This run uses the IHP SG13G2 PDK with a modified .lib file. The gates' delay, capacitance and power values were changed, so the results differ from those of the original IHP SG13G2. The other PDK files (.lef, .gds, wire RC) are unchanged.

File: config.mk
export PLATFORM = ihp-sg13g2
export DESIGN_NAME = vga_timing_gen
export DESIGN_NICKNAME = d
export VERILOG_FILES = /design/src/rtl/vga_timing_gen.sv
export SDC_FILE = /design/constraint.sdc
export NUM_CORES = 1
export LEC_CHECK = 0
export ABC_AREA = 1
export BUFFER_PORTS_ARGS = -buffer_cell sg13g2_buf_2
export CORE_ASPECT_RATIO = 0.9
export CORE_MARGIN = 24
export CORE_UTILIZATION = 35
export DETAILED_ROUTE_END_ITERATION = 8
export LIB_FILES = /design/modified/sg13g2_stdcell_typ_1p20V_25C.lib
export PLACE_DENSITY = 0.57
export SLEW_MARGIN = 20
export SYNTH_ARGS = -nofsm -noshare
export SYNTH_HDL_FRONTEND = slang
export SYNTH_SLANG_ARGS = --single-unit
export TNS_END_PERCENT = 30
File: constraint.sdc
create_clock -name CLK100MHZ -period 1.3 [get_ports CLK100MHZ]
set_clock_uncertainty 0.05 [all_clocks]
set_input_delay 0.13 -clock CLK100MHZ [delete_from_list [all_inputs] [get_ports CLK100MHZ]]
set_output_delay 0.13 -clock CLK100MHZ [all_outputs]
set_load 0.03 [all_outputs]
File: src/rtl/vga_timing_gen.sv
// vga_timing_gen: VGA raster counters, HS/VS generation and 12-bit test-pattern / external colour source.
// Latency: VGA_HS/VGA_VS/RGB registered one clock behind pix_x/pix_y; pixel rate is CLK100MHZ / CLK_DIV.
// Backpressure: none, free-running raster; define VGA_BORDER_EN to force a white 1-pixel border in modes 1-3.
module vga_timing_gen #(
    parameter int H_ACTIVE   = 640,
    parameter int H_FP       = 16,
    parameter int H_SYNC     = 96,
    parameter int H_BP       = 48,
    parameter int V_ACTIVE   = 480,
    parameter int V_FP       = 10,
    parameter int V_SYNC     = 2,
    parameter int V_BP       = 33,
    parameter int CLK_DIV    = 4,
    parameter bit HS_POL     = 1'b0,
    parameter bit VS_POL     = 1'b0,
    parameter int CHECK_LOG2 = 5
) (
    input  logic        CLK100MHZ,
    input  logic        CPU_RESETN,
    input  logic [1:0]  mode,
    input  logic [3:0]  ext_r,
    input  logic [3:0]  ext_g,
    input  logic [3:0]  ext_b,
    output logic [11:0] pix_x,
    output logic [10:0] pix_y,
    output logic        pix_valid,
    output logic        frame_start,
    output logic        VGA_HS,
    output logic        VGA_VS,
    output logic [3:0]  VGA_R,
    output logic [3:0]  VGA_G,
    output logic [3:0]  VGA_B
);

    localparam int H_TOTAL = H_ACTIVE + H_FP + H_SYNC + H_BP;
    localparam int V_TOTAL = V_ACTIVE + V_FP + V_SYNC + V_BP;
    localparam int DIV_W   = $clog2(CLK_DIV);
    localparam int BAR_W   = H_ACTIVE / 8;

    localparam logic [DIV_W-1:0] DIV_LAST = DIV_W'(CLK_DIV - 1);
    localparam logic [11:0] H_LAST = 12'(H_TOTAL - 1);
    localparam logic [11:0] H_ACT  = 12'(H_ACTIVE);
    localparam logic [11:0] HS_BEG = 12'(H_ACTIVE + H_FP);
    localparam logic [11:0] HS_END = 12'(H_ACTIVE + H_FP + H_SYNC);
    localparam logic [10:0] V_LAST = 11'(V_TOTAL - 1);
    localparam logic [10:0] V_ACT  = 11'(V_ACTIVE);
    localparam logic [10:0] VS_BEG = 11'(V_ACTIVE + V_FP);
    localparam logic [10:0] VS_END = 11'(V_ACTIVE + V_FP + V_SYNC);

    typedef enum logic [1:0] {
        MODE_BLACK = 2'd0,
        MODE_BARS  = 2'd1,
        MODE_CHECK = 2'd2,
        MODE_EXT   = 2'd3
    } mode_t;

    logic [DIV_W-1:0] div_cnt;
    logic [11:0]      h_cnt;
    logic [10:0]      v_cnt;
    logic             pix_ce;
    logic             h_last;
    logic             v_last;
    logic             frame_wrap;
    logic             hs_act;
    logic             vs_act;
    logic [2:0]       bar_idx;
    logic             chk_white;
    logic [11:0]      rgb_nxt;
    logic [11:0]      rgb_q;
    mode_t            mode_q;

    assign pix_ce     = (div_cnt == DIV_LAST);
    assign h_last     = (h_cnt == H_LAST);
    assign v_last     = (v_cnt == V_LAST);
    assign frame_wrap = pix_ce && h_last && v_last;

    assign pix_x     = h_cnt;
    assign pix_y     = v_cnt;
    assign pix_valid = (h_cnt < H_ACT) && (v_cnt < V_ACT);

    assign hs_act = (h_cnt >= HS_BEG) && (h_cnt < HS_END);
    assign vs_act = (v_cnt >= VS_BEG) && (v_cnt < VS_END);

    always_ff @(posedge CLK100MHZ or negedge CPU_RESETN) begin
        if (!CPU_RESETN) begin
            div_cnt <= '0;
            h_cnt   <= '0;
            v_cnt   <= '0;
        end else begin
            if (pix_ce) begin
                div_cnt <= '0;
            end else begin
                div_cnt <= div_cnt + 1'b1;
            end
            if (pix_ce) begin
                if (h_last) begin
                    h_cnt <= '0;
                    v_cnt <= v_last ? '0 : v_cnt + 1'b1;
                end else begin
                    h_cnt <= h_cnt + 1'b1;
                end
            end
        end
    end

    // Bar index from a comparator ladder against multiples of the bar width.
    always_comb begin
        bar_idx = 3'd0;
        for (int i = 1; i < 8; i++) begin
            if (h_cnt >= 12'(i * BAR_W)) begin
                bar_idx = 3'(i);
            end
        end
    end

    function automatic logic [11:0] bar_colour(input logic [2:0] idx);
        case (idx)
            3'd0:    bar_colour = 12'hFFF;
            3'd1:    bar_colour = 12'hFF0;
            3'd2:    bar_colour = 12'h0FF;
            3'd3:    bar_colour = 12'h0F0;
            3'd4:    bar_colour = 12'hF0F;
            3'd5:    bar_colour = 12'hF00;
            3'd6:    bar_colour = 12'h00F;
            default: bar_colour = 12'h000;
        endcase
    endfunction

    assign chk_white = ~(h_cnt[CHECK_LOG2] ^ v_cnt[CHECK_LOG2]);

`ifdef VGA_BORDER_EN
    localparam logic [11:0] H_EDGE = 12'(H_ACTIVE - 1);
    localparam logic [10:0] V_EDGE = 11'(V_ACTIVE - 1);
    logic on_edge;
    assign on_edge = (h_cnt == 12'd0) || (h_cnt == H_EDGE) ||
                     (v_cnt == 11'd0) || (v_cnt == V_EDGE);
`endif

    always_comb begin
        rgb_nxt = 12'h000;
        if (pix_valid) begin
            case (mode_q)
                MODE_BARS:  rgb_nxt = bar_colour(bar_idx);
                MODE_CHECK: rgb_nxt = chk_white ? 12'hFFF : 12'h000;
                MODE_EXT:   rgb_nxt = {ext_r, ext_g, ext_b};
                default:    rgb_nxt = 12'h000;
            endcase
`ifdef VGA_BORDER_EN
            if ((mode_q != MODE_BLACK) && on_edge) begin
                rgb_nxt = 12'hFFF;
            end
`endif
        end
    end

    // Mode is only taken at the frame wrap so a frame never mixes two patterns.
    always_ff @(posedge CLK100MHZ or negedge CPU_RESETN) begin
        if (!CPU_RESETN) begin
            mode_q      <= MODE_BLACK;
            frame_start <= 1'b0;
            VGA_HS      <= ~HS_POL;
            VGA_VS      <= ~VS_POL;
            rgb_q       <= 12'h000;
        end else begin
            if (frame_wrap) begin
                mode_q <= mode_t'(mode);
            end
            frame_start <= frame_wrap;
            VGA_HS      <= hs_act ? HS_POL : ~HS_POL;
            VGA_VS      <= vs_act ? VS_POL : ~VS_POL;
            rgb_q       <= rgb_nxt;
        end
    end

    assign VGA_R = rgb_q[11:8];
    assign VGA_G = rgb_q[7:4];
    assign VGA_B = rgb_q[3:0];

endmodule
File: ihp-sg13g2_excerpts/config.mk
# Excerpt of ihp-sg13g2/config.mk
# A value set with ?= is a default, which the design's own settings replace.
export DONT_USE_CELLS += \
sg13g2_lgcp_1 \
sg13g2_sighold \
sg13g2_slgcp_1 \
sg13g2_dfrbp_2
export IO_PLACER_V ?= Metal2
export IO_PLACER_H ?= Metal3
export CORE_MARGIN ?= 17.5
export PLACE_DENSITY ?= 0.65
export MIN_ROUTING_LAYER    ?= Metal2
export MAX_ROUTING_LAYER    ?= Metal5
File: ihp-sg13g2_excerpts/tech.lef
# Excerpt of ihp-sg13g2/lef/sg13g2_tech.lef
LAYER Metal2
  TYPE ROUTING ;
  DIRECTION VERTICAL ;
  PITCH 0.48 ;
  WIDTH 0.20 ;
END Metal2
LAYER Metal3
  TYPE ROUTING ;
  DIRECTION HORIZONTAL ;
  PITCH 0.42 ;
  WIDTH 0.20 ;
END Metal3
LAYER Metal4
  TYPE ROUTING ;
  DIRECTION VERTICAL ;
  PITCH 0.48 ;
  WIDTH 0.20 ;
END Metal4
LAYER Metal5
  TYPE ROUTING ;
  DIRECTION HORIZONTAL ;
  PITCH 0.42 ;
  WIDTH 0.20 ;
END Metal5
# Excerpt of ihp-sg13g2/lef/sg13g2_stdcell.lef
SITE CoreSite
  CLASS CORE ;
  SIZE 0.48 BY 3.78 ;
END CoreSite
File: ihp-sg13g2_excerpts/setRC.tcl
# Excerpt of ihp-sg13g2/setRC.tcl
# kohm/um and pF/um, for estimates until the routed wires are extracted.
set_layer_rc -layer Metal2 -resistance 2.53519E-03 -capacitance 1.69121E-04
set_layer_rc -layer Metal3 -resistance 1.54329E-03 -capacitance 1.82832E-04
set_layer_rc -layer Metal4 -resistance 6.31424E-04 -capacitance 1.66454E-04
set_layer_rc -layer Metal5 -resistance 6.84051E-04 -capacitance 8.57431E-05
set_wire_rc -signal -resistance 2.07259E-03 -capacitance 1.73072E-04
set_wire_rc -clock -resistance 2.48603E-03 -capacitance 1.44812E-04
File: ihp-sg13g2_excerpts/modified/cells.lib
/* Modified .lib (not the original IHP SG13G2 values) */
/* Excerpt of the modified library that the flow read. Cells: for some kinds of gate, the type with
   the most instances after synthesis (run 1). It also covers part of the worst setup path after
   synthesis (run 1). Delay tables are given for some arcs of that path, cut to the rows and columns
   near its slews and loads. Where several tables fit an arc's edges, the slowest sets its delay;
   tables that set no delay on this path are left out. The other tables are samples, cut to their
   first index points. Other cells, attributes and tables are omitted. */
/* /design/modified/sg13g2_stdcell_typ_1p20V_25C.lib (modified) */
library (sg13g2_stdcell_typ_1p20V_25C) {
  delay_model : table_lookup;
  capacitive_load_unit (1,pf);
  leakage_power_unit : "1pW";
  time_unit : "1ns";
  voltage_unit : "1V";
  nom_voltage : 1.2;
  power_lut_template (POWER_7x7ds1) {
    variable_1 : input_transition_time;
    variable_2 : total_output_net_capacitance;
  }
  lu_table_template (TIMING_DELAY_7x7ds1) {
    variable_1 : input_net_transition;
    variable_2 : total_output_net_capacitance;
  }
  power_lut_template (passive_POWER_7x1ds1) {
    variable_1 : input_transition_time;
  }
  cell (sg13g2_a21oi_1) {
    area : 9.072;
    cell_leakage_power : 80.1339;
    pin (Y) {
      direction : "output";
      function : "!((A1*A2)+B1)";
      internal_power () {
        related_pin : "B1";
        rise_power (POWER_7x7ds1) {
          index_1 ("0.0186, 0.0966");
          index_2 ("0.001, 0.0234, 0.039");
          values ( \
            "0.00189611, 0.00227442, 0.00223953", \
            "0.00184585, 0.00206401, 0.00210462" \
          );
        }
      }
    }
    pin (A1) {
      direction : "input";
      capacitance : 0.00271253;
    }
    pin (A2) {
      direction : "input";
      capacitance : 0.00274454;
    }
    pin (B1) {
      direction : "input";
      capacitance : 0.00259046;
    }
  }
  cell (sg13g2_a21oi_2) {
    area : 14.5152;
    pin (Y) {
      direction : "output";
      function : "!((A1*A2)+B1)";
      timing () {
        related_pin : "B1";
        timing_sense : negative_unate;
        timing_type : combinational;
        when : "(A1 * !A2)";
        cell_rise (TIMING_DELAY_7x7ds1) {
          index_1 ("0.0186, 0.0966");
          index_2 ("0.001, 0.0468, 0.078");
          values ( \
            "0.052661, 0.232129, 0.350729", \
            "0.0865311, 0.278289, 0.397193" \
          );
        }
      }
    }
    pin (A1) {
      direction : "input";
      capacitance : 0.00523174;
    }
    pin (A2) {
      direction : "input";
      capacitance : 0.00547225;
    }
    pin (B1) {
      direction : "input";
      capacitance : 0.0050761;
    }
  }
  cell (sg13g2_and3_1) {
    area : 12.7008;
    cell_leakage_power : 145.195;
    pin (X) {
      direction : "output";
      function : "(A*B*C)";
      timing () {
        related_pin : "A";
        timing_sense : positive_unate;
        timing_type : combinational;
        cell_rise (TIMING_DELAY_7x7ds1) {
          index_1 ("0.0186, 0.0966, 0.174");
          index_2 ("0.001, 0.0234");
          values ( \
            "0.0836074, 0.153922", \
            "0.113181, 0.183971", \
            "0.13471, 0.206927" \
          );
        }
      }
    }
    pin (A) {
      direction : "input";
      capacitance : 0.00276393;
    }
    pin (B) {
      direction : "input";
      capacitance : 0.00274071;
    }
    pin (C) {
      direction : "input";
      capacitance : 0.0027495;
    }
  }
  cell (sg13g2_buf_2) {
    area : 9.072;
    cell_leakage_power : 230.562;
    pin (X) {
      direction : "output";
      function : "A";
    }
    pin (A) {
      direction : "input";
      capacitance : 0.00256687;
    }
  }
  cell (sg13g2_buf_4) {
    area : 14.5152;
    pin (X) {
      direction : "output";
      function : "A";
      timing () {
        related_pin : "A";
        timing_sense : positive_unate;
        timing_type : combinational;
        cell_fall (TIMING_DELAY_7x7ds1) {
          index_1 ("0.0186, 0.0966");
          index_2 ("0.001, 0.0936, 0.156");
          values ( \
            "0.0786802, 0.159574, 0.204194", \
            "0.125805, 0.207969, 0.252787" \
          );
        }
      }
    }
    pin (A) {
      direction : "input";
      capacitance : 0.00362811;
    }
  }
  cell (sg13g2_dfrbpq_1) {
    area : 48.9888;
    cell_leakage_power : 474.78;
    pin (Q) {
      direction : "output";
      function : "IQ";
      timing () {
        related_pin : "CLK";
        timing_sense : non_unate;
        timing_type : rising_edge;
        cell_fall (TIMING_DELAY_7x7ds1) {
          index_1 ("0.0186, 0.0966");
          index_2 ("0.0234, 0.039, 0.0648");
          values ( \
            "0.234212, 0.272979, 0.336962", \
            "0.276475, 0.315395, 0.379345" \
          );
        }
      }
    }
    pin (CLK) {
      direction : "input";
      capacitance : 0.00265889;
      internal_power () {
        rise_power (passive_POWER_7x1ds1) {
          index_1 ("0.0186, 0.0966");
          values ( \
            "0.0110468, 0.0106605" \
          );
        }
      }
    }
    pin (D) {
      direction : "input";
      capacitance : 0.00136284;
    }
    pin (RESET_B) {
      direction : "input";
      capacitance : 0.00488319;
    }
    ff (IQ,IQN) {
      clear : "RESET_B'";
      clocked_on : "CLK";
      next_state : "D";
    }
  }
  cell (sg13g2_inv_1) {
    area : 5.4432;
    cell_leakage_power : 67.4134;
    pin (Y) {
      direction : "output";
      function : "!(A)";
    }
    pin (A) {
      direction : "input";
      capacitance : 0.00240866;
    }
  }
  cell (sg13g2_inv_2) {
    area : 7.2576;
    pin (Y) {
      direction : "output";
      function : "!(A)";
      timing () {
        related_pin : "A";
        timing_sense : negative_unate;
        timing_type : combinational;
        cell_fall (TIMING_DELAY_7x7ds1) {
          index_1 ("0.0966, 0.174, 0.3294, 0.6408");
          index_2 ("0.001, 0.0468");
          values ( \
            "0.0561177, 0.192288", \
            "0.070458, 0.247952", \
            "0.0884498, 0.331077", \
            "0.112826, 0.453919" \
          );
        }
      }
    }
    pin (A) {
      direction : "input";
      capacitance : 0.0047669;
    }
  }
  cell (sg13g2_mux2_1) {
    area : 18.144;
    cell_leakage_power : 325.167;
    pin (X) {
      direction : "output";
      function : "(!S*A0)+(S*A1)";
      timing () {
        related_pin : "A0";
        timing_sense : positive_unate;
        timing_type : combinational;
        cell_rise (TIMING_DELAY_7x7ds1) {
          index_1 ("0.0186, 0.0966");
          index_2 ("0.001, 0.0234, 0.039");
          values ( \
            "0.0754296, 0.142855, 0.185236", \
            "0.109336, 0.177079, 0.219553" \
          );
        }
      }
    }
    pin (A0) {
      direction : "input";
      capacitance : 0.00283616;
    }
    pin (A1) {
      direction : "input";
      capacitance : 0.0029423;
    }
    pin (S) {
      direction : "input";
      capacitance : 0.00515132;
    }
  }
  cell (sg13g2_nand2_1) {
    area : 7.2576;
    cell_leakage_power : 79.6207;
    pin (Y) {
      direction : "output";
      function : "!(A*B)";
      internal_power () {
        related_pin : "B";
        rise_power (POWER_7x7ds1) {
          index_1 ("0.0186, 0.0966, 0.174");
          index_2 ("0.001, 0.0234");
          values ( \
            "0.00199488, 0.00214576", \
            "0.00183887, 0.00200654", \
            "0.00195784, 0.00194348" \
          );
        }
      }
    }
    pin (A) {
      direction : "input";
      capacitance : 0.00303023;
    }
    pin (B) {
      direction : "input";
      capacitance : 0.00312703;
    }
  }
  cell (sg13g2_nand3b_1) {
    area : 12.7008;
    pin (Y) {
      direction : "output";
      function : "!(!A_N*B*C)";
      timing () {
        related_pin : "A_N";
        timing_sense : positive_unate;
        timing_type : combinational;
        cell_fall (TIMING_DELAY_7x7ds1) {
          index_1 ("0.0186, 0.0966");
          index_2 ("0.001, 0.0234");
          values ( \
            "0.0913777, 0.256868", \
            "0.129251, 0.294764" \
          );
        }
      }
    }
    pin (A_N) {
      direction : "input";
      capacitance : 0.00233369;
    }
    pin (B) {
      direction : "input";
      capacitance : 0.00312174;
    }
    pin (C) {
      direction : "input";
      capacitance : 0.00313933;
    }
  }
  cell (sg13g2_nor2_1) {
    area : 7.2576;
    cell_leakage_power : 77.1189;
    pin (Y) {
      direction : "output";
      function : "!(A+B)";
    }
    pin (A) {
      direction : "input";
      capacitance : 0.00285824;
    }
    pin (B) {
      direction : "input";
      capacitance : 0.00274392;
    }
  }
  cell (sg13g2_nor3_2) {
    area : 16.3296;
    pin (Y) {
      direction : "output";
      function : "!(A+B+C)";
      timing () {
        related_pin : "A";
        timing_sense : negative_unate;
        timing_type : combinational;
        cell_fall (TIMING_DELAY_7x7ds1) {
          index_1 ("0.0966, 0.174");
          index_2 ("0.001, 0.0468");
          values ( \
            "0.0786928, 0.178298", \
            "0.103354, 0.229237" \
          );
        }
      }
    }
    pin (A) {
      direction : "input";
      capacitance : 0.00541411;
    }
    pin (B) {
      direction : "input";
      capacitance : 0.00540669;
    }
    pin (C) {
      direction : "input";
      capacitance : 0.00523754;
    }
  }
  cell (sg13g2_o21ai_1) {
    area : 9.072;
    cell_leakage_power : 139.304;
    pin (Y) {
      direction : "output";
      function : "!((A1+A2)*B1)";
      timing () {
        related_pin : "A1";
        timing_sense : negative_unate;
        timing_type : combinational;
        cell_rise (TIMING_DELAY_7x7ds1) {
          index_1 ("0.0186, 0.0966");
          index_2 ("0.001, 0.0234");
          values ( \
            "0.104941, 0.351094", \
            "0.149697, 0.40197" \
          );
        }
      }
    }
    pin (A1) {
      direction : "input";
      capacitance : 0.0032704;
    }
    pin (A2) {
      direction : "input";
      capacitance : 0.00324038;
    }
    pin (B1) {
      direction : "input";
      capacitance : 0.00311334;
    }
  }
  cell (sg13g2_or2_1) {
    area : 9.072;
    cell_leakage_power : 128.682;
    pin (X) {
      direction : "output";
      function : "(A+B)";
      timing () {
        related_pin : "A";
        timing_sense : positive_unate;
        timing_type : combinational;
        cell_rise (TIMING_DELAY_7x7ds1) {
          index_1 ("0.0186, 0.0966");
          index_2 ("0.001, 0.0234, 0.039");
          values ( \
            "0.052421, 0.113777, 0.15417", \
            "0.0869833, 0.148826, 0.189268" \
          );
        }
      }
    }
    pin (A) {
      direction : "input";
      capacitance : 0.00212313;
    }
    pin (B) {
      direction : "input";
      capacitance : 0.00197552;
    }
  }
  cell (sg13g2_xnor2_1) {
    area : 14.5152;
    cell_leakage_power : 165.552;
    pin (Y) {
      direction : "output";
      function : "!(A^B)";
      timing () {
        related_pin : "A";
        timing_sense : non_unate;
        timing_type : combinational;
        cell_rise (TIMING_DELAY_7x7ds1) {
          index_1 ("0.0186, 0.0966");
          index_2 ("0.001, 0.0234, 0.039");
          values ( \
            "0.0854019, 0.292672, 0.433865", \
            "0.128642, 0.343175, 0.48494" \
          );
        }
      }
    }
    pin (A) {
      direction : "input";
      capacitance : 0.00618397;
    }
    pin (B) {
      direction : "input";
      capacitance : 0.00559714;
    }
  }
}
# results with the modified .lib
## Word level (Yosys, flattened, before mapping)

Index checks and enable logic that the tools add are counted.

| word-level totals | value |
|---|---|
| bits in registers | 42 |
| bits in latches | 0 |
| bits in writable memories | 0 |
| ROM bits | 0 |
| input bits | 16 |
| output and inout port bits | 39 |
| word-level logic and storage cells | 60 |
| memories | 0 |

| operators by class | value |
|---|---|
| add/subtract/negate cells | 3 |
| multiply operators | 0 |
| div/mod/pow operators | 0 |
| magnitude comparators | 13 |
| equal/unequal tests | 12 |
| shift-type cells | 0 |
| mux-type cells | 16 |
| bitwise operators | 1 |
| reductions and logical operators | 7 |

Operators by type and width:

| kind | number |
|---|---|
| $pmux 12 s7 | 1 |
| $ge 12x9->1 const B | 3 |
| $mux 12 | 3 |
| $pmux 12 s3 | 1 |
| $ge 12x10->1 const B | 2 |
| $ge 12x8->1 const B | 2 |
| $lt 12x10->1 const B | 2 |
| $lt 11x9->1 const B | 2 |
| $mux 3 | 6 |
| $add 12x1->12 const B | 1 |
| $eq 12x10->1 const B | 1 |
| $ge 12x7->1 const B | 1 |
| $add 11x1->11 const B | 1 |
| $eq 11x10->1 const B | 1 |
| $ge 11x9->1 const B | 1 |
| $mux 11 | 1 |
| $eq 3x3->1 const B | 3 |
| $eq 2x2->1 const B | 3 |
| $eq 3x2->1 const B | 2 |
| $logic_and 1x1->1 | 5 |
| $eq 3x1->1 const B | 1 |
| $logic_not 3->1 | 1 |
| $mux 1 | 3 |
| $add 2x1->2 const B | 1 |
| 4 further kinds | 4 |

## Depth between registers and ports, before layout

Gate-level depths: netlist (run 1).

| logic depth | value |
|---|---|
| depth in word-level cells | 12 |
| gate-level depth with buffers | 10 |
| mapped depth without buffers | 9 |

## Worst setup path before layout (run 1)

No wires, ideal clock.

| timing path | value |
|---|---|
| path type | register to register |
| from | register v_cnt[5] (netlist: pix_y[5]) |
| to | register rgb_q[1] |
| setup time | 0.143 ns |
| arrival | 1.313 ns |
| data required time | 1.107 ns |
| path slack | -0.206 ns |
| stages on the path, launching flop included | 8 |
| buffers on the path | 1 |
| period minus slack after synthesis | 1.506 ns |
| cells stage by stage | dfrbpq_1 > inv_1 > nor3_2 > nand3b_1 > a21oi_2 > inv_2 > buf_4 > a21oi_1 |

| between the ends | value |
|---|---|
| elaborated cells on any way between the ends | 6 |
| those cells by class | order compare: 1; mux: 3; bitwise: 1; reduce/logical: 1 |

RTL lines:

| what | line | text |
|---|---|---|
| start: declaration | 59 | `logic [10:0] v_cnt;` |
| start signal: assignment | 98 | `v_cnt <= v_last ? '0 : v_cnt + 1'b1;` |
| $lt 11x9->1 | 79 | `assign pix_valid = (h_cnt < H_ACT) && (v_cnt < V_ACT);` |
| $logic_and 1x1->1 | 79 |  |
| net pix_valid | 26 | `output logic pix_valid,` |
| $mux 12 | 141 | `if (pix_valid) begin` |
| net rgb_nxt[1] | 68 | `logic [11:0] rgb_nxt;` |
| end signal: assignment | 171 | `rgb_q <= rgb_nxt;` |
| end: declaration | 69 | `logic [11:0] rgb_q;` |

The timed path passes the listed nets, and every way through them passes these cells.
A chain may end at the register's enable or synchronous reset.

## Final worst setup path (run 1)

| timing path | value |
|---|---|
| from | register h_cnt[8] (netlist: pix_x[8]) |
| to | output pix_valid |

| between the ends | value |
|---|---|
| longest elaborated chain between the ends | 2 |

Ends and longest elaborated chain:

| what | line | text |
|---|---|---|
| start: declaration | 58 | `logic [11:0] h_cnt;` |
| start signal: assignment | 100 | `h_cnt <= h_cnt + 1'b1;` |
| $lt 12x10->1 | 79 |  |
| $logic_and 1x1->1 | 79 |  |
| end: declaration | 26 |  |

Every way passes these cells.

## Cells and area after synthesis (run 1), for the excerpt's cell types

Instances and area:

| cell type | number | total area (sq um) |
|---|---|---|
| nand2_1 | 43 | 312.1 |
| dfrbpq_1 | 42 | 2,057.5 |
| inv_1 | 25 | 136.1 |
| a21oi_1 | 24 | 217.7 |
| nor2_1 | 22 | 159.7 |
| xnor2_1 | 12 | 174.2 |
| o21ai_1 | 10 | 90.7 |
| and3_1 | 5 | 63.5 |
| inv_2 | 5 | 36.3 |
| mux2_1 | 3 | 54.4 |
| nor3_2 | 2 | 32.7 |
| a21oi_2 | 2 | 29.0 |
| nand3b_1 | 2 | 25.4 |
| buf_2 | 2 | 18.1 |
| or2_1 | 2 | 18.1 |
| buf_4 | 1 | 14.5 |
| other types (15) | 43 | 457.2 |
| total | 245 | 3,897.3 |

## Cell delays on the worst setup path before layout (run 1)

No wires, ideal clock.

| launch | value |
|---|---|
| path type | register to register |
| clock arrival at the launching flip-flop | 0.0000 ns |

Arcs:

| cell type | timing arc | edge in and out | input transition (ns) | output load (pF) | arc delay (ns) |
|---|---|---|---|---|---|
| dfrbpq_1 | CLK->Q | rise->fall | 0.0000 | 0.0464 | 0.2812 |
| inv_1 | A->Y | fall->rise | 0.1647 | 0.0170 | 0.2064 |
| nor3_2 | A->Y | rise->fall | 0.1663 | 0.0103 | 0.1260 |
| nand3b_1 | A_N->Y | fall->fall | 0.0821 | 0.0050 | 0.1514 |
| a21oi_2 | B1->Y | fall->rise | 0.0947 | 0.0348 | 0.2272 |
| inv_2 | A->Y | rise->fall | 0.2263 | 0.0085 | 0.1093 |
| buf_4 | A->X | fall->fall | 0.0822 | 0.0253 | 0.1386 |
| a21oi_1 | B1->Y | fall->rise | 0.0452 | 0.0014 | 0.0730 |

| end of the path | value |
|---|---|
| arrival | 1.3131 ns |
| data required time | 1.1068 ns |
| path slack | -0.2063 ns |

# results with the modified .lib
==> results of run 1 <==
## through the flow
stage | instances | setup WS [ns] | util, % | total power [mW]
detailed placement | 363 | -0.09282 | 47.12 | 1.932
finish | 405 | -0.1544 | 53.04 | 2.702
global placement | 363 | -0.1072 | 47.12 | 1.931
CTS | 393 | -0.1838 | 51.46 | 2.726
global route | 405 | -0.2671 | 53.04 | 2.796
floorplan | 245 | -0.06906 | - | 1.841
## final timing paths
| kind | startpoint | end |
|---|---|---|
| max | pix_x[8]$_DFFE_PN0P_ | pix_valid |
| min | ext_g[2] | rgb_q[6]$_DFF_PN0_ |
| max reg2reg | pix_x[8]$_DFFE_PN0P_ | pix_y[9]$_DFFE_PN0P_ |
| min reg2reg | mode_q[0]$_DFFE_PN0P_ | mode_q[0]$_DFFE_PN0P_ |
| max in group asynchronous | CPU_RESETN | pix_x[11]$_DFFE_PN0P_ |
| min in group asynchronous | CPU_RESETN | frame_start$_DFF_PN0_ |
## critical path, delay by kind of cell, from the launching register on
kind / cells / cell delay (ns)
buf+inv: 5 / 0.52
simple gates: 1 / 0.13
flops: 1 / 0.23
compound gates: 1 / 0.10
## cells in the mapped netlist
library cell / n
dfrbpq_1: 42
a21oi_1: 24
nor3_2: 2
buf_8: 1
nand3_1: 10
nand3b_1: 2
xor2_1: 1
or2_1: 2
inv_2: 5
and3_1: 5
a21oi_2: 2
xnor2_1: 12
nand4_1: 6
nor3_1: 3
nor2b_1: 1
nor2_1: 22
nor4_1: 4
inv_1: 25
or4_1: 1
mux2_1: 3
nor2_2: 5
nand2_1: 43
buf_2: 2
buf_1: 1
nand2_2: 5
and2_1: 1
o21ai_1: 10
nand2b_1: 2
and4_1: 1
buf_4: 1
a22oi_1: 1
## final cells by class
class,instances,area (um2),area share (%)
inverters,30,215.9,3.885
clock buffers,16,192.3,3.461
flip-flops and latches,42,2090,37.61
multi-input cells,168,1675,30.13
repair buffers,149,1384,24.91
## what timing repair did
action                     CTS  global route
setup endpoints to repair   28            34
setup buffers                8            13
pin swaps                   13            22
gates resized for setup     24            18
gates cloned                 0             0
hold buffers                 6             0
hold endpoints to repair     6             0
## placed cells by master (no fill, tap or decap), types with 2 or more instances in the layout
cell type	count
dfrbpq_2	18
mux2_1	3
inv_2	7
nand3_1	10
inv_1	17
nor2_1	16
nand2_1	37
nand2_2	11
nor2_2	11
a21oi_2	4
nand4_1	6
inv_4	5
and3_1	4
dlygate4sd3_1	6
buf_1	71
nand3b_1	2
buf_2	71
nor3_2	2
or2_1	2
nor3_1	3
o21ai_1	10
buf_4	9
nor4_1	3
a21oi_1	22
buf_8	8
xnor2_1	12
dfrbpq_1	24
## per-layer routing
metal	share of wire, %	global-route usage (%)
Metal5	0	0
Metal4	2.4	0
Metal3	49	9.490
Metal2	49	11.86
## report_power, final
group / internal (mW) / switching, mW
Combinational: 0.0790 / 0.0831
Clock: 0.485 / 0.296
Sequential: 1.75 / 0.00573
## flip-flops by register name, indices dropped and copies added, names as in the netlist
name and flops:
pix_y 11, VGA_VS 1, mode_q 2, pix_x 12
VGA_HS 1, div_cnt 2, rgb_q 12, frame_start 1
## kinds of logic after synthesis
family | count (synthesis)
muxes | 3
DFF | 42
xor gates and xnor gates | 13
AOI/OAI and AO/OA | 37
buffers and inverters | 35
and+or+nand+nor | 115
==> metrics, run 1 <==
status=complete, but fails checks; failing checks=negative setup slack; fin area=~0.0056 mm2; Worst EP required=1.12 ns; ratio of cells with drive above 1 in the final layout=a little under two fifths; Worst-path clk slew=~0.06 ns; fin crit share=111.9%; tap cell count=0; Final Slew Violations=0; post-synthesis compound-gate area fraction=8.938%; crit path max fanout=3; die height=148.1 um; die area=approximately 0.024 mm2; worst-margin pin slew=0.2945 ns; vias in the first global route=between 2000 and 2500; initial antenna violation count=0; Rel. slew slack=between 80% and 90%; CTS root buf=buf_4; Hold Slack=0.05304 ns; clock latency on the worst-skew pair=0.30 ns; mux cell area share after synthesis=~1.4%; largest net degree at the start of global routing=9; worst-path cell chain=buf_1, inv_1, nand3_1, inv_2, a21oi_2, buf_2, buf_8; Max-Cap Viols=0; drt wl/cell=~22 um; FP Rows=25; Final Hold Vio Count=0; Final Wtd Congestion=approximately 0.54; Sink Count=42; top cells by area, synth=dfrbpq_1 (53%), nand2_1 (8.0%), a21oi_1 (5.6%); fill cell count=between 600 and 700; Final ANT Viol Nets=0; leakage power=roughly 300 nW; simple logic cell fraction of the synthesized area=about a quarter; Peak supply drop=between 6 and 7 mV; CTS Buffer Depth=2; final setup violation count=22; CTS tree=built; vias per cell=between 5 and 6; Starting DRT DRC Count=~130; Setup Crit Path Kind=reg -> out; CTS H-tree depth=3; min Tclk post-route=between 1 and 1.5 ns; share of the synthesized area in the top cell type=52.79%; Setup TNS=-0.9441 ns; number of synthesized register bits=42; RSZ-0062 raised after global routing=yes; WL Metal2=between 4 and 5 mm; Starting Density=between 30% and 40%; drt pass-1 iters=4; area grow syn2layout=42.60%; io pins=55; global route overflow=0; Critical Path AT=about 1.3 ns; synthesized cell area=between 0.003 and 0.004 mm2; PortBufs=54; routed wl Metal4=216 um; largest family of logic cells by synthesized area=simple AND/OR/NAND/NOR gates; Metal3 wire length=roughly 4.4 mm; Cells after Synth=~250; YS warnings=1; syn avg cell area=approximately 16 um2; Min-Delay Path Class=in -> reg; Critical Path Slowest Stage Cell=dfrbpq_2; Pwr Density=just under 500 mW/mm2; ant diodes=0; placed inst area=slightly below 0.005 mm2; CTS Buf Count=9; crit end category=output port; total track usage=5.275%; Largest stage delay, worst path=approximately 0.23 ns; first-pass GRT wire length=13.98 mm; max-fanout violation count=0; NumNets Final=roughly 420; worst r2r path cells=8; CP Launch Type=flip-flop; post-synthesis xor/xnor area fraction=a little under 5%; residual DRC count=0; chip width=about 160 um; Netlist cell types=31; post-synth top area cell=dfrbpq_1; hold path depth=3; achievable frequency=687.6 MHz; final wirelength=around 9 mm; area of the core=0.01048 mm2; Seq/Total Area, Yosys=a little over half; syn_nets=approximately 260; worst reg-to-reg setup slack=-0.10 ns; dpl hpwl=slightly above 7 mm; setup ws final=-0.1544 ns; Via Count=~2100
(Power assumes the default switching activity.)
==> run 2, diff against run 1 <==
Settings changed: CORE_UTILIZATION 35 to 40, PLACE_DENSITY 0.57 to 0.64.
# results with the modified .lib
==> metrics, run 2 (synthesis gave the netlist of run 1 again) <==
Worst-path clk slew=0.06 ns; Max-Cap Viols=0; ant diodes=0; setup ws final=-0.1270 ns; Metal3 wire length=approximately 4.2 mm; io pins=55; worst-path cell chain=nand2_2, inv_2, buf_2, nand4_1, buf_1, nor2_2, nand2_2, mux2_1; WL Metal2=4.690 mm; die area=between 0.02 and 0.025 mm2; Rel. slew slack=88.43%; Starting Density=between 40% and 50%; max-fanout violation count=0; placed inst area=about 0.005 mm2; total track usage=5.688%; CTS Buf Count=9; routed wl Metal4=between 100 and 150 um; Starting DRT DRC Count=118; CTS root buf=buf_4; CTS tree=built; achievable frequency=roughly 700 MHz; clock latency on the worst-skew pair=~0.30 ns; tap cell count=0; die height=141.6 um; pre-CTS setup slack=-0.06951 ns; crit path max fanout=3; Buf/Inv on CP=3; Crit path max-delay family=simple AND/OR/NAND/NOR gates; dpl hpwl=a little under 7 mm; fill cell count=535; residual DRC count=0; CTS H-tree depth=3; CTS Buffer Depth=2; largest net degree at the start of global routing=9; worst-margin pin slew=approximately 0.29 ns; leakage power=roughly 240 nW; Largest stage delay, worst path=about 0.23 ns; area of the core=between 0.009 and 0.01 mm2; Critical Path AT=~1.6 ns; Final Slew Violations=0; fin util=approximately 59%; ratio of cells with drive above 1 in the final layout=slightly below 40%; final setup violation count=27; area grow syn2layout=42.60%; global route overflow=0; Worst EP required=between 1 and 1.5 ns; first-pass GRT wire length=about 14 mm; vias in the first global route=approximately 2200; Critical Path Slowest Stage Cell=dfrbpq_2; Peak supply drop=between 4 and 5 mV; Pwr Density=~490 mW/mm2; NumNets Final=about 410; fin crit share=109.8%; drt pass-1 iters=4; commonest non-fill, non-tap cell in the layout=buf_1; chip width=about 150 um; min Tclk post-route=between 1 and 1.5 ns; fin area=between 0.005 and 0.006 mm2; RSZ-0062 raised after global routing=yes; final wirelength=8.964 mm; most frequent cells in the layout=buf_1 (71), buf_2 (69), nand2_1 (34); Final Wtd Congestion=about 0.55; Sink Count=42; PortBufs=54; Via Count=2083; CP Launch Type=flip-flop; Setup Crit Path Kind=reg -> reg; initial antenna violation count=0; cell mode on critical path=nand2_2; Min-Delay Path Class=in -> reg; Final Hold Vio Count=0; FP Rows=24; status=complete, but fails checks; Final ANT Viol Nets=0; DR top layer=Metal4; crit end category=flip-flop; drt wl/cell=22.30 um; vias per cell=between 5 and 6; failing checks=negative setup slack
run 2: changes by cell type in the layout (fill, tap and decap cells not counted), sizes merged:
cell / delta
buf: -3
run 2: what timing repair did:
item	in CTS	in global routing
pin swaps	6	22
setup endpoints to repair	29	34
setup buffers	9	8
endpoints found under the hold margin	6	0
resized for setup	31	25
hold buffers	6	0
run 2: path summary, 6_finish.rpt:
path                                        from                    end  slack (ns)  depth (start not counted)
hold reg to reg            mode_q[0]$_DFFE_PN0P_  mode_q[0]$_DFFE_PN0P_        0.30                          1
hold / removal                          ext_g[1]     rgb_q[5]$_DFF_PN0_        0.05                          3
min in group asynchronous             CPU_RESETN     rgb_q[6]$_DFF_PN0_        0.06                          1
setup reg to reg            pix_x[8]$_DFFE_PN0P_  mode_q[0]$_DFFE_PN0P_       -0.13                          8
setup / recovery            pix_x[8]$_DFFE_PN0P_  mode_q[0]$_DFFE_PN0P_       -0.13                          8
max in group asynchronous             CPU_RESETN   pix_y[6]$_DFFE_PN0P_        0.75                          2
run 2: worst min-delay path: cells and delay by family:
kind	cells	cell delay [ns]
AOI/OAI and AO/OA	2	0.16
buffers and inverters	1	0.07
run 2: stage by stage:
stage	hold slack, ns	power, mW	TNS (ns)	instances
3_3_place_gp	0.2899	1.921	-0.7654	363
6_report	0.04590	2.702	-1.599	402
5_1_grt	0.04313	2.790	-5.242	402
4_1_cts	0.03576	2.719	-1.232	394
3_5_place_dp	0.2943	1.922	-0.9503	363
2_1_floorplan	0.1886	1.841	-1.112	245
run 2: routing by layer:
metal	vias up	track usage, %
Metal1	1148	-
Metal4	0	0
Metal3	33	9.277
Metal2	902	14.09
Metal5	-	0
run 2: cell type report:
class | instances | area [um2] | area share (%)
repair buffers | 146 | 1343 | 24.16
flip-flops and latches | 42 | 2088 | 37.58
multi-input cells | 168 | 1729 | 31.11
clock buffers | 16 | 192.3 | 3.461
inverters | 30 | 205.0 | 3.689
run 2: power by group:
group          internal (mW)  switching (mW)
clock network          0.485           0.301
logic                 0.0738          0.0817
registers               1.75         0.00566
total                   2.31           0.389
==> run 3, diff against run 2 <==
Settings changed: BUFFER_PORTS_ARGS -buffer_cell sg13g2_buf_2 to -buffer_cell sg13g2_buf_4, SETUP_SLACK_MARGIN from default to 0.1.
# results with the modified .lib
==> metrics, run 3 (synthesis gave the netlist of run 1 again) <==
worst-path cell chain=buf_2, inv_1, nand3_1, inv_2, a21oi_2, buf_8; Worst R2R End=rgb_q[7]$_DFF_PN0_; Final Hold Vio Count=0; CTS root buf=buf_4; CTS Buf Count=9; Rel. slew slack=between 80% and 90%; worst reg-to-reg setup slack=-0.12 ns; first-pass GRT wire length=roughly 14 mm; worst-margin pin slew=approximately 0.3 ns; largest net degree at the start of global routing=9; Reg area=between 0.002 and 0.0025 mm2; Sink Count=42; hold path depth=3; status=complete, but fails checks; vias per cell=between 5 and 6; leakage power=between 200 and 250 nW; chip width=approximately 150 um; CP Launch Type=flip-flop; Metal3 wire length=~4 mm; Largest stage delay, worst path=0.22 ns; fill cell count=about 510; failing checks=negative setup slack; dpl hpwl=between 6 and 7 mm; CTS H-tree depth=3; commonest non-fill, non-tap cell in the layout=buf_1; die area=about 0.022 mm2; RSZ-0062 raised after global routing=yes; WL Metal2=4.350 mm; area occupied by multi-input gates=~0.0017 mm2; total track usage=under 10%; Starting Density=41.44%; die height=roughly 140 um; ant diodes=0; hold path endpoint=rgb_q[4]$_DFF_PN0_; PortBufs=54; dpl cells=360; routed wl Metal4=roughly 120 um; post-layout instance count excluding filler cells=between 300 and 400; FP Rows=24; Max-Cap Viols=0; final wirelength=8.518 mm; Peak supply drop=10.00 mV; crit path max fanout=5; vias in the first global route=about 2100; Final Slew Violations=0; global route overflow=0; Final Wtd Congestion=0.5467; setup ws final=-0.1426 ns; fin crit share=111.0%; Crit path max-delay family=buffers and inverters; Starting DRT DRC Count=around 130; Critical Path Slowest Stage Cell=dfrbpq_2; Via Count=just over 2000; Setup Crit Path Kind=reg -> out; ratio of cells with drive above 1 in the final layout=35.19%; Min-Delay Path Class=in -> reg; CTS tree=built; HP Start=ext_g[0]; Final ANT Viol Nets=0; NumNets Final=a little over 400; io pins=55; pre-CTS setup slack=-0.07227 ns; max-fanout violation count=0; residual DRC count=0; final total power=about 2.7 mW; tap cell count=0; Worst EP required=1.12 ns; area grow syn2layout=45.90%; initial antenna violation count=0; drt pass-1 iters=5; final setup violation count=24; Pwr Density=approximately 480 mW/mm2; Critical Path AT=between 1 and 1.5 ns; crit end category=output port; drt wl/cell=21.56 um; area of the core=roughly 0.0094 mm2; min Tclk post-route=approximately 1.4 ns; worst r2r path cells=9; achievable frequency=693.2 MHz; most frequent cells in the layout=buf_1 (68), buf_4 (62), nand2_1 (37); Worst-path clk slew=0.06 ns; Buf/Inv on CP=4; clock latency on the worst-skew pair=around 0.29 ns; CTS Buffer Depth=2; Reg2Reg Launch Point=pix_x[11]$_DFFE_PN0P_
-- run 3: changes by cell type in the layout (fill, tap and decap cells not counted), sizes merged --
cell / change
dlygate4sd3: +1
buf: -8
-- run 3: how the worst max path moves through the flow --
stage                     slack [ns]                  start  cells past startpoint              endpoint
after global placement         -0.05   pix_x[0]$_DFFE_PN0P_                      7  pix_y[6]$_DFFE_PN0P_
after global routing           -0.31  pix_x[10]$_DFFE_PN0P_                      6             pix_valid
after CTS                      -0.18  pix_x[10]$_DFFE_PN0P_                      6             pix_valid
after detailed placement       -0.07   pix_x[5]$_DFFE_PN0P_                     10    rgb_q[3]$_DFF_PN0_
final                          -0.14   pix_x[8]$_DFFE_PN0P_                      6             pix_valid
after floorplan                -0.07   pix_y[0]$_DFFE_PN0P_                      8  pix_y[7]$_DFFE_PN0P_
-- run 3: final cells by class --
class	count	share of cell area [%]
sequential	42	36.63
timing repair buffer	139	26.77
clock buffer	16	3.382
inverter	30	3.414
multi-input combinational	168	29.80
-- run 3: worst reg2reg max path: cells and delay by family, from the launching register on --
family | cells | stage delay, ns
buffers and inverters | 4 | 0.43
and+or+nand+nor | 3 | 0.35
AOI/OAI and AO/OA | 2 | 0.24
DFF | 1 | 0.21
-- run 3: timing repair --
| item | 4_1_cts | 5_1_grt |
|---|---|---|
| pin swaps | 13 | 11 |
| setup endpoints to repair | 34 | 39 |
| endpoints found under the hold margin | 6 | 2 |
| setup buffers | 11 | 1 |
| resized for setup | 22 | 7 |
| hold buffers | 6 | 1 |
-- run 3: routing by layer --
metal	part of all wire (%)	track usage (%)
Metal5	0	0
Metal4	1.4	0
Metal3	48	9.373
Metal2	51	13.27
-- run 3: per-stage QoR --
step                TNS (ns)  hold WS [ns]  area (um2)  util [%]
finish                -1.703       0.06207        5686     60.46
global route          -5.834       0.03197        5686     60.46
CTS                   -2.013       0.02021        5626     59.82
detailed placement   -0.8201        0.2867        5160     54.86
global placement     -0.5483        0.2832        5160     54.86
floorplan             -1.112        0.1886        3959         -
-- run 3: power breakdown --
group	internal [mW]	switching, mW
Combinational	0.109	0.0837
Clock	0.485	0.290
Sequential	1.75	0.00695
